File: config.mk
export PLATFORM = ihp-sg13g2
export DESIGN_NAME = serial_tx
export DESIGN_NICKNAME = d
export VERILOG_FILES = /design/src/rtl/serial_tx_pkg.sv /design/src/rtl/serial_tx_bit_timer.sv /design/src/rtl/serial_tx.sv
export SDC_FILE = /design/constraint.sdc
export NUM_CORES = 1
export LEC_CHECK = 0
export BUFFER_PORTS_ARGS = -buffer_cell sg13g2_buf_2
export CAP_MARGIN = 20
export CELL_PAD_IN_SITES_DETAIL_PLACEMENT = 1
export CELL_PAD_IN_SITES_GLOBAL_PLACEMENT = 1
export CORE_AREA = 30 30 93 96
export CTS_CLUSTER_DIAMETER = 30
export DETAILED_ROUTE_END_ITERATION = 7
export DIE_AREA = 0 0 123 126
export PLACE_DENSITY = 0.56
export SLEW_MARGIN = 20
export SYNTH_ARGS = -nofsm -noshare
export SYNTH_HDL_FRONTEND = slang
export SYNTH_SLANG_ARGS = --single-unit
File: constraint.sdc
create_clock -name clk -period 1.9 [get_ports clk]
set_input_delay 0.19 -clock clk [delete_from_list [all_inputs] [get_ports clk]]
set_output_delay 0.19 -clock clk [all_outputs]
set_load 0.005 [all_outputs]
File: src/rtl/serial_tx_pkg.sv
// ============================================================================
// serial_tx_pkg : shared FSM state type and default sizing for serial_tx
// Revision 1.0
// ============================================================================
`default_nettype none

package serial_tx_pkg;

    typedef enum logic [1:0] {
        IDLE  = 2'd0,
        START = 2'd1,
        DATA  = 2'd2,
        STOP  = 2'd3
    } tx_state_t;

    localparam int DEFAULT_WIDTH        = 4;
    localparam int DEFAULT_CLKS_PER_BIT = 4;

endpackage

`default_nettype wire

File: src/rtl/serial_tx_bit_timer.sv
// ============================================================================
// bit_timer : baud counter, tick high on the last clock of every serial bit
// Revision 1.0
// ============================================================================
`default_nettype none

module bit_timer #(
    parameter int CLKS_PER_BIT = 4
) (
    input  logic clk,
    input  logic rst,
    input  logic clear,
    output logic tick
);

    localparam int            CW     = (CLKS_PER_BIT > 1) ? $clog2(CLKS_PER_BIT) : 1;
    localparam logic [CW-1:0] C_LAST = CW'(CLKS_PER_BIT - 1);

    logic [CW-1:0] cnt_q;
    logic [CW-1:0] cnt_d;

    assign tick = (cnt_q == C_LAST);

    always_comb begin
        cnt_d = cnt_q + CW'(1);
        if (clear || tick) begin
            cnt_d = '0;
        end
    end

    always_ff @(posedge clk or posedge rst) begin
        if (rst) begin
            cnt_q <= '0;
        end else begin
            cnt_q <= cnt_d;
        end
    end

endmodule

`default_nettype wire

File: src/rtl/serial_tx.sv
// ============================================================================
// serial_tx : parallel-in, serial-out frame transmitter (start, LSB-first data, stop)
// Revision 1.0
// ============================================================================
`default_nettype none

module serial_tx
    import serial_tx_pkg::*;
#(
    parameter int WIDTH        = DEFAULT_WIDTH,
    parameter int CLKS_PER_BIT = DEFAULT_CLKS_PER_BIT
) (
    input  logic             clk,
    input  logic             rst,
    input  logic [WIDTH-1:0] PI,
    input  logic             cen,
    output logic             SO,
    output logic             busy,
    output logic             done
);

    localparam int            BW         = (WIDTH > 1) ? $clog2(WIDTH) : 1;
    localparam logic [BW-1:0] C_LAST_BIT = BW'(WIDTH - 1);

    tx_state_t        state_q;
    logic [WIDTH-1:0] shreg_q;
    logic [BW-1:0]    bitcnt_q;
    logic             so_q;
    logic             busy_q;
    logic             done_q;

    logic             w_load;
    logic             w_tick;
    logic [WIDTH-1:0] w_shift;

    // Restarting the timer on the load edge aligns bit boundaries to the frame.
    assign w_load  = (state_q == IDLE) && cen;
    assign w_shift = shreg_q >> 1;

    bit_timer #(
        .CLKS_PER_BIT (CLKS_PER_BIT)
    ) u_bit_timer (
        .clk   (clk),
        .rst   (rst),
        .clear (w_load),
        .tick  (w_tick)
    );

    always_ff @(posedge clk or posedge rst) begin
        if (rst) begin
            state_q  <= IDLE;
            shreg_q  <= '0;
            bitcnt_q <= '0;
            so_q     <= 1'b1;
            busy_q   <= 1'b0;
            done_q   <= 1'b0;
        end else begin
            done_q <= 1'b0;
            case (state_q)
                IDLE: begin
                    if (cen) begin
                        shreg_q  <= PI;
                        bitcnt_q <= '0;
                        so_q     <= 1'b0;
                        busy_q   <= 1'b1;
                        state_q  <= START;
                    end
                end
                START: begin
                    if (w_tick) begin
                        so_q    <= shreg_q[0];
                        state_q <= DATA;
                    end
                end
                DATA: begin
                    if (w_tick) begin
                        if (bitcnt_q == C_LAST_BIT) begin
                            so_q    <= 1'b1;
                            state_q <= STOP;
                        end else begin
                            shreg_q  <= w_shift;
                            bitcnt_q <= bitcnt_q + BW'(1);
                            so_q     <= w_shift[0];
                        end
                    end
                end
                STOP: begin
                    if (w_tick) begin
                        busy_q  <= 1'b0;
                        done_q  <= 1'b1;
                        state_q <= IDLE;
                    end
                end
                default: begin
                    state_q <= IDLE;
                end
            endcase
        end
    end

    assign SO   = so_q;
    assign busy = busy_q;
    assign done = done_q;

endmodule

`default_nettype wire

==> out/qor.yml, run 1 <==
synthTopCellsByArea: "dfrbpq_1, o21ai_1, mux2_1"
post-cts-setup-buffers: 0
worstSetupStartpointType: "register"
wl_um: 1935
grt_pass1_vias: 505
tapCellCount: 0
cts_tree: "done"
yosysTopAreaCell: "dfrbpq_1"
crit_start: "state_q[0]"
fin_area_um2: 1225
clock-sinks: 13
total_leakage_power_nw: 172.9
port-buffer-count: 9
synth-seq-cells: 13
ant_nets: 0
worstHoldPathType: "in2reg"
antenna_cells: 0
vias: 440
worst_slack_ps: 687.1
dr.pass1.iters: 4
die_y_um: 126
fin_skew_ps: 3.637
dpl_cell_area_um2: 1192
rows: 17
worstSetupEndpointType: "register"
tightest_slew_ps: 325.2
syn-num-nets: 65
final_util_pct: 30.54
antenna_found_initial: 0
clock.fmax_ghz: 0.8245
nNetsFinal: 80
grt_pass1_wl_um: 3060
place_hpwl_um: 1522
syn_area_um2: 1103
worstPathRequired_ps: 1960
status: "finished, final reports clean"
clk_latency_ps: 170
slew_headroom_pct: 87.03
viasPerCell: 6.111
wl_per_cell_um: 26.88
max-vdd-ir-drop_mv: 2.565
post-route-period-util_pct: 63.84
cts_htree_levels: 1
grt_usage_pct: 1.817
critical_path_class: "reg2reg"
final_max_slew_viol_count: 0
avgSynthCellArea_um2: 19.02
syn2layout_area_growth_pct: 11.02
fin_setup_tns_ps: 0
cap_violations: 0
drive_gt1_share_pct: 23.61
rsz0062_at_grt: "no"
period_needed_ps: 1213
synth_seq_area_share_pct: 57.73
drt_iter0_markers: 29
pre_cts_ws_ps: 717.4
drc: 0
grt_max_degree: 9
yosysWarnings: 1
routabilityCongestion: 0.4741
clk_path_buf_depth: 2
r2r-start: "state_q[0]"
synth_ff_type: "dfrbpq_1"
pin_count: 10
ys_top_cells_by_count: "dfrbpq_1, o21ai_1, inv_1, nor2_1, mux2_1"
floorplan.initialDensity_pct: 27.51
cts_resized: 0
overflow: 0
power-per-cell-area_nw_per_um2: 774.9
holdCritStartpoint: "PI[3]"
core_area_um2: 4010
timing.final.setup_violations: 0
netlist_instances: 58
dieArea_um2: 15500
synth_top_area_share_pct: 57.73
cp_max_fo: 8
crit_arrival_ps: 1280
synth_most_common_cell: "dfrbpq_1"
clk_pin_slew_ps: 80
hold_viol: 0
cts_made_buffers: 3
ctsHoldBuffers: 0
root_buffer: "buf_2"
ys_types: 16
die_x_um: 123
drv_fanout: 0
[power by group]
part | total [W] | switching (W) | internal, W
combinational | 0.000256 | 0.000115 | 0.000142
clock | 0.0000899 | 0.0000563 | 0.0000334
sequential | 0.000603 | 0.0000707 | 0.000532
[critical path, stage by stage, from the launching register on]
cell	delay, ps
dfrbpq_1	260
nand2b_2	210
a21o_1	140
o21ai_1	270
mux2_1	230
[per-stage QoR]
step	hold slack (ps)	power, W	cells
6_report	190.9	0.0009490	72
3_3_place_gp	291.5	0.0008686	68
4_1_cts	191.4	0.0009620	72
5_1_grt	197.6	0.001006	72
2_1_floorplan	278.2	0.0007958	58
3_5_place_dp	301.1	0.0008729	68
[area by class of cell]
type,instances,area (um^2)
clock buffer,3,27.22
fill,293,2785
timing repair buffer,10,88.91
clock inverter,1,5.443
inverter,6,32.66
multi-input combinational,39,433.6
sequential,13,636.9
[cells in the final DEF, fill, tap and decap left out]
master    instances
dfrbpq_1         13
buf_2            12
o21ai_1           9
inv_1             7
nor2_1            6
mux2_1            4
nand2_1           3
mux2_2            3
and2_1            2
xnor2_1           2
nand3_1           2
a22oi_1           2
a21oi_1           2
nand2b_2          1
nand2_2           1
a21o_1            1
nand4_1           1
buf_1             1
[flip-flops by register name, summed over array words and instances (netlist names)]
signal and cells:
busy 1, done 1, u_bit_timer.cnt_q 2, bitcnt_q 2, SO 1, shreg_q 4
state_q 2
[logic make-up (layout without fill, tap and decap cells)]
| family | Yosys count | after routing | share of synthesized area [%] |
|---|---|---|---|
| simple gates | 16 | 16 | 12.50 |
| compound gates | 14 | 14 | 12.17 |
| flops | 13 | 13 | 57.73 |
| mux | 7 | 7 | 12.01 |
| buf+inv | 6 | 20 | 2.961 |
| xor+xnor | 2 | 2 | 2.632 |
[path summary, 6_finish.rpt]
path                       cells after the start          end  slack (ps)
hold reg to reg                                2           SO         310
setup reg to reg                               4   shreg_q[0]         690
hold / removal                                 3   shreg_q[3]         190
max in group asynchronous                      3  bitcnt_q[0]        1270
setup / recovery                               4   shreg_q[0]         690
min in group asynchronous                      2         busy         330
[metal layers]
| metal | vias to the layer above | GRT usage (%) | part of all wire (%) | wire (um) |
|---|---|---|---|---|
| Metal1 | 236 | - | - | - |
| Metal2 | 199 | 4.960 | 57 | 1094 |
| Metal3 | 5 | 2.611 | 42 | 819 |
| Metal4 | 0 | 0 | 1.1 | 21 |
| Metal5 | - | 0 | 0 | 0 |
Note: power is estimated with default switching activity, not from simulation.
==> run 2, diff against run 1 <==
--- a/config.mk
+++ b/config.mk
@@ -5,6 +5,7 @@
 export SDC_FILE = /design/constraint.sdc
 export NUM_CORES = 1
 export LEC_CHECK = 0
+export ABC_AREA = 1
 export BUFFER_PORTS_ARGS = -buffer_cell sg13g2_buf_2
 export CAP_MARGIN = 20
 export CELL_PAD_IN_SITES_DETAIL_PLACEMENT = 1
@@ -13,7 +14,7 @@
 export CTS_CLUSTER_DIAMETER = 30
 export DETAILED_ROUTE_END_ITERATION = 7
 export DIE_AREA = 0 0 123 126
-export PLACE_DENSITY = 0.56
+export PLACE_DENSITY = 0.63
 export SLEW_MARGIN = 20
 export SYNTH_ARGS = -nofsm -noshare
 export SYNTH_HDL_FRONTEND = slang
==> constraint.sdc (replaced) <==
create_clock -name clk -period 1 [get_ports clk]
set_input_delay 0.1 -clock clk [delete_from_list [all_inputs] [get_ports clk]]
set_output_delay 0.1 -clock clk [all_outputs]
set_load 0.005 [all_outputs]
==> run 2 against run 1 <==
  * Sequential power is 82% higher
  * Critical path depth increased by 2
  * Synthesized cell count is 43% higher
  * Hold slack got worse by 38 ps
  * Via count increased by 26%
  * Setup slack lost 560 ps
  * Flip-flop and latch count is the same
  * Largest power group unchanged
  * Highest routed layer is now Metal3
==> out/qor.yml, run 2 <==
status: "finished, final reports clean"
synth_comb_area_leader: "simple AND/OR/NAND/NOR gates"
swShare_pct: 29.57  # +4.1 points
grt_max_degree: 9  # unchanged
clk_path_buf_depth: 2  # unchanged
largest_reg_flops: 4  # unchanged
synth_xor_area_share_pct: 0  # -2.6 points
grt_usage_pct: 2.062  # +0.24 points
drc: 0  # unchanged
p_comb_share_pct: 30.2  # +3.2 points
r2r_cells: 6  # +2
ys_top_cells_by_count: "nand2_1, dfrbpq_1, inv_1, nor2_1, nand3_1"
overflow: 0  # unchanged
slew_headroom_pct: 91.98  # +4.9 points
crit_start: "u_bit_timer.cnt_q[0]"
synth_compound_area_share_pct: 5.393  # -6.8 points
cap_violations: 0  # unchanged
synth_ff_type: "dfrbpq_1"
clk_latency_ps: 170  # about the same
fin_skew_ps: 4.764  # +1.126 ps
power.internal_w: 0.001288  # +82%
rows: 17  # unchanged
syn_area_um2: 1178  # +6.7%
switching_power_w: 0.0005408  # +120%
yosys.area_share.simple_pct: 34.98  # +22 points
floorplan.initialDensity_pct: 29.37  # +1.9 points
mostFrequentLayoutCell: "nand2_1"
use_metal2_pct: 4.183  # -0.78 points
regToRegEndpoint: "bitcnt_q[0]"
drt_iter0_markers: 6  # -79%
critical_path.endpoint: "bitcnt_q[0]"
max-vdd-ir-drop_mv: 6.950  # +170%
clock.fmax_ghz: 1.142  # +39%
critical_path_class: "reg2reg"
dieArea_um2: 15500  # unchanged
die_y_um: 126  # unchanged
synth_top_area_share_pct: 54.08  # -3.7 points
r2r-start: "u_bit_timer.cnt_q[0]"
syn2layout_area_growth_pct: 13.41
crit_arrival_ps: 950  # -330 ps
final_max_slew_viol_count: 0  # unchanged
synthTopCellsByArea: "dfrbpq_1, nand2_1, nand3_1"
cts_tree: "done"
reg2reg_setup_slack_ps: 120  # -560 ps
ys_types: 12  # -4
hold_depth: 4  # +1
syn-num-nets: 90  # +38%
timing.final.setup_violations: 0  # unchanged
cts_htree_levels: 1  # unchanged
period_needed_ps: 875.6  # -337.3 ps
grt_pass1_wl_um: 3564  # +16%
vias: 554  # +26%
p_seq_share_pct: 60.3  # -3.2 points
ctsHoldBuffers: 0  # unchanged
synth_most_common_cell: "nand2_1"
yosysWarnings: 1  # unchanged
p_clk_share_pct: 9.5  # about the same
grt_pass1_vias: 601  # +19%
worstSetupEndpointType: "register"
nNetsFinal: 109  # +36%
final_cell_mix: "nand2_1, buf_2, dfrbpq_1"
tapCellCount: 0  # unchanged
dr.pass1.iters: 2  # -2
wl_per_cell_um: 21.19  # -21%
final_util_pct: 33.30  # +2.8 points
worstPathRequired_ps: 1070  # -890 ps
drive_gt1_share_pct: 18.81  # -4.8 points
fin_setup_tns_ps: 0  # unchanged
die_x_um: 123  # unchanged
drv_fanout: 0  # unchanged
root_buffer: "buf_2"
synth_seq_area_share_pct: 54.08  # -3.7 points
hold_viol: 0  # unchanged
ant_nets: 0  # unchanged
power-per-cell-area_nw_per_um2: 1370  # +77%
pin_count: 10  # unchanged
metal3_usage_pct: 4.052  # +1.4 points
synth-seq-cells: 13  # unchanged
grt_use_metal4_pct: 0  # unchanged
antenna_cells: 0  # unchanged
worstHoldPathType: "in2reg"
avgSynthCellArea_um2: 14.19  # -25%
cp_max_fo: 4  # -4
routabilityCongestion: 0.4939  # +4.2%
rsz0062_at_grt: "no"
port-buffer-count: 9  # unchanged
yosys-mux-area-fraction_pct: 0  # -12 points
clk_pin_slew_ps: 80  # about the same
post-route-period-util_pct: 87.56  # +24 points
largest-register: "shreg_q"
netlist_instances: 83  # +43%
antenna_found_initial: 0  # unchanged
core_area_um2: 4010  # unchanged
top_usage_layer: "Metal2"
place_hpwl_um: 1794  # +18%
clock-sinks: 13  # unchanged
wl_um: 2140  # +11%
yosysTopAreaCell: "dfrbpq_1"
total_leakage_power_nw: 162.0  # -6.3%
worstSetupStartpointType: "register"
cts_made_buffers: 3  # unchanged
tightest_slew_ps: 201.2  # -124.0 ps
viasPerCell: 5.485  # -10%
-- run 2: cell count changes after synthesis, sizes merged, moves of 4 or more --
cell / change
nand2: +25
mux2: -7
inv: +5
nand3: +6
o21ai: -5
nor2: +4
-- run 2: kinds of logic (layout without fill, tap and decap cells) --
kind of cell / after synthesis / after routing
and+or+nand+nor: 52 / 52
AOI/OAI and AO/OA: 7 / 7
buffers and inverters: 11 / 29
DFF: 13 / 13
-- run 2: area by class of cell --
cell class,count,area [um^2]
fillers,301,2674
flip-flops and latches,13,638.7
multi-input cells,59,479.0
repair buffers,14,119.8
inverters,11,65.32
clock buffers,3,27.22
clock inverters,1,5.443
-- run 2: worst min path at each step --
stage | startpoint | to | slack (ps)
3_5_place_dp | u_bit_timer.cnt_q[0] | u_bit_timer.cnt_q[0] | 270
3_3_place_gp | u_bit_timer.cnt_q[0] | u_bit_timer.cnt_q[0] | 280
5_1_grt | PI[3] | shreg_q[3] | 160
2_1_floorplan | done | done | 260
4_1_cts | PI[3] | shreg_q[3] | 150
6_report | PI[3] | shreg_q[3] | 150
-- run 2: power by group through the flow --
| stage | Clock, W | Combinational (W) | Sequential [W] |
|---|---|---|---|
| 2_1_floorplan | 0 | 0.000398 | 0.00109 |
| 3_3_place_gp | 0 | 0.000558 | 0.00112 |
| 3_5_place_dp | 0 | 0.000555 | 0.00112 |
| 4_1_cts | 0.000179 | 0.000561 | 0.00110 |
| 5_1_grt | 0.000196 | 0.000653 | 0.00112 |
| 6_report | 0.000173 | 0.000553 | 0.00110 |
-- run 2: per-layer routing --
layer | up-vias | routed length (um)
Metal1 | 305 | -
Metal2 | 249 | 1041
Metal3 | 0 | 1098
Metal4 | 0 | 0
Metal5 | - | 0
-- run 2: worst max-delay path, stage by stage, from the launching register on --
cell	delay, ps
dfrbpq_1	220
nand2_2	70
inv_1	80
nand3_1	150
buf_1	150
nand3_1	60
nand2_1	60
-- run 2: per-stage QoR --
step | hold slack, ps | setup slack, ps | instances | power (W) | cell area, um^2
finish | 152.9 | 124.4 | 101 | 0.001829 | 1335
global placement | 277.6 | 82.80 | 96 | 0.001679 | 1290
CTS | 147.8 | 63.65 | 100 | 0.001843 | 1323
floorplan | 255.1 | 184.9 | 83 | 0.001491 | 1178
global route | 163.3 | 14.68 | 101 | 0.001969 | 1335
detailed placement | 269.6 | 80.56 | 96 | 0.001676 | 1290
-- run 2: timing repair --
item,in CTS,in global routing
resized for setup,0,2
setup endpoints to repair,0,4
hold endpoints to repair,0,0
setup buffers,0,1
==> run 3, diff against run 2 <==
--- a/config.mk
+++ b/config.mk
@@ -6,7 +6,7 @@
 export NUM_CORES = 1
 export LEC_CHECK = 0
 export ABC_AREA = 1
-export BUFFER_PORTS_ARGS = -buffer_cell sg13g2_buf_2
+export BUFFER_PORTS_ARGS = -buffer_cell sg13g2_buf_1
 export CAP_MARGIN = 20
 export CELL_PAD_IN_SITES_DETAIL_PLACEMENT = 1
 export CELL_PAD_IN_SITES_GLOBAL_PLACEMENT = 1
==> run 3 against run 2 <==
  * Critical path depth is the same
  * Power increased by 0.32%
  * Highest routed layer unchanged
  * Final cell count increased by 2.0%
  * Sequential power about the same
  * Critical path type unchanged
  * Largest power group unchanged
  * Register-to-register slack about the same
==> out/qor.yml, run 3 (synthesis results as in run 2) <==
syn2layout_area_growth_pct: 14.18
placed_cells: 98  # +2.1%
die_x_um: 123  # unchanged
crit_arrival_ps: 950  # about the same
p_clk_share_pct: 9.5  # about the same
largest_reg_flops: 4  # unchanged
pin_count: 10  # unchanged
post-route-period-util_pct: 87.69  # +0.13 points
clk_latency_ps: 180  # about the same
clk_path_buf_depth: 2  # unchanged
worstSetupEndpointType: "register"
instances_no_fill: 103  # +2.0%
antenna_found_initial: 0  # unchanged
cp_max_fo: 5  # +1
drc: 0  # unchanged
worstPathRequired_ps: 1070  # about the same
fin_area_um2: 1344  # +0.68%
max-vdd-ir-drop_mv: 6.612  # -4.9%
critical_path.endpoint: "shreg_q[1]"
routabilityCongestion: 0.4868  # -1.4%
grt_pass1_wl_um: 3708  # +4.0%
status: "finished, final reports clean"
cts_htree_levels: 1  # unchanged
fin_setup_tns_ps: 0  # unchanged
slew_headroom_pct: 91.57  # -0.40 points
cap_violations: 0  # unchanged
antenna_cells: 0  # unchanged
period_needed_ps: 876.9  # +1.348 ps
grt_pass1_vias: 615  # +2.3%
die_y_um: 126  # unchanged
drt_iter0_markers: 16  # +10
clock.fmax_ghz: 1.140  # -0.15%
wl_per_cell_um: 21.79  # +2.8%
largest-register: "shreg_q"
port-buffer-count: 9  # unchanged
regToRegEndpoint: "shreg_q[1]"
power-per-cell-area_nw_per_um2: 1365  # -0.36%
core_area_um2: 4010  # unchanged
wl_um: 2244  # +4.9%
worst_slack_ps: 123.1  # -1.348 ps
pre_cts_ws_ps: 96.40  # +15.84 ps
power_w: 0.001835  # +0.32%
rows: 17  # unchanged
dieArea_um2: 15500  # unchanged
fin_skew_ps: 3.895  # -0.8682 ps
ant_nets: 0  # unchanged
r2r-start: "u_bit_timer.cnt_q[0]"
place_hpwl_um: 1836  # +2.3%
grt_usage_pct: 2.139  # +0.077 points
rsz0062_at_grt: "no"
final_max_slew_viol_count: 0  # unchanged
p_comb_share_pct: 30.5  # +0.3 points
tightest_slew_ps: 211.3  # +10.07 ps
tapCellCount: 0  # unchanged
swShare_pct: 29.80  # +0.23 points
cts_made_buffers: 3  # unchanged
clock-sinks: 13  # unchanged
final_cell_mix: "nand2_1, buf_1, dfrbpq_1"
mostFrequentLayoutCell: "nand2_1"
root_buffer: "buf_2"
drv_fanout: 0  # unchanged
power.internal_w: 0.001288  # about the same
worstSetupStartpointType: "register"
hold_viol: 0  # unchanged
worstHoldPathType: "in2reg"
critical_path_class: "reg2reg"
grt_max_degree: 9  # unchanged
drive_gt1_share_pct: 8.738  # -10 points
p_seq_share_pct: 60.1  # -0.2 points
floorplan.initialDensity_pct: 29.37  # unchanged
viasPerCell: 5.320  # -3.0%
dr.pass1.iters: 3  # +1
nNetsFinal: 111  # +1.8%
vias: 548  # -1.1%
clk_pin_slew_ps: 80  # about the same
dpl_cell_area_um2: 1303  # +0.98%
timing.final.setup_violations: 0  # unchanged
reg2reg_setup_slack_ps: 120  # about the same
crit_start: "u_bit_timer.cnt_q[0]"
switching_power_w: 0.0005468  # +1.1%
cts_tree: "done"
r2r_cells: 6  # unchanged
overflow: 0  # unchanged
total_leakage_power_nw: 161.6  # -0.23%
==> run 3: cell types whose count changed in the layout (fill, tap and decap cells not counted) <==
cell,change
buf_8,+1
nand2_1,+1
dfrbpq_2,-1
buf_1,+10
nand2_2,-1
buf_2,-9
dfrbpq_1,+1
==> run 3: how the worst min path moves through the flow <==
stage                         startpoint                   end  slack [ps]  cells after the start
finish                             PI[3]            shreg_q[3]         140                      4
global route                       PI[3]            shreg_q[3]         150                      4
CTS                                PI[3]            shreg_q[3]         140                      4
detailed placement                    SO                    SO         280                      2
global placement    u_bit_timer.cnt_q[0]  u_bit_timer.cnt_q[0]         270                      1
floorplan                           done                  done         260                      0
==> run 3: critical path, cell delays in order, from the launching register on <==
cell      delay [ps]
dfrbpq_1         230
nand2_2           80
inv_1             80
nand3_1          150
buf_2            140
nand3_1           40
nand2_1           50
==> run 3: repair_timing <==
action                                  in CTS  in global routing
gates resized for setup                      0                  1
setup buffers                                0                  1
hold buffers                                 0                  0
endpoints found under the setup margin       0                  4
==> run 3: final cells by class <==
cell class                      instances  area, um^2
Timing Repair Buffer                   16       134.3
Multi-Input combinational cell         59       475.4
Fill cell                             308        2665
Clock buffer                            3       27.22
Inverter                               11       65.32
Clock inverter                          1       5.443
Sequential cell                        13       636.9
==> run 3: layer usage <==
metal,routed length [um],GRT usage [%],up-vias
Metal5,0,0,-
Metal4,0,0,0
Metal3,1030,3.760,0
Metal2,1214,4.930,237
Metal1,-,-,311
==> run 3: through the flow <==
step                utilization, %  hold slack [ps]
floorplan                        -            255.1
global placement             32.49            273.7
detailed placement           32.49            282.6
CTS                          33.30            138.7
global route                 33.53            148.8
finish                       33.53            143.4
==> run 3: power by group through the flow <==
stage	Sequential, W	Combinational, W	Clock [W]
after floorplan	0.00109	0.000398	0
after global placement	0.00111	0.000562	0
after detailed placement	0.00112	0.000569	0
after CTS	0.00110	0.000573	0.000182
after global routing	0.00112	0.000668	0.000197
final	0.00110	0.000559	0.000174
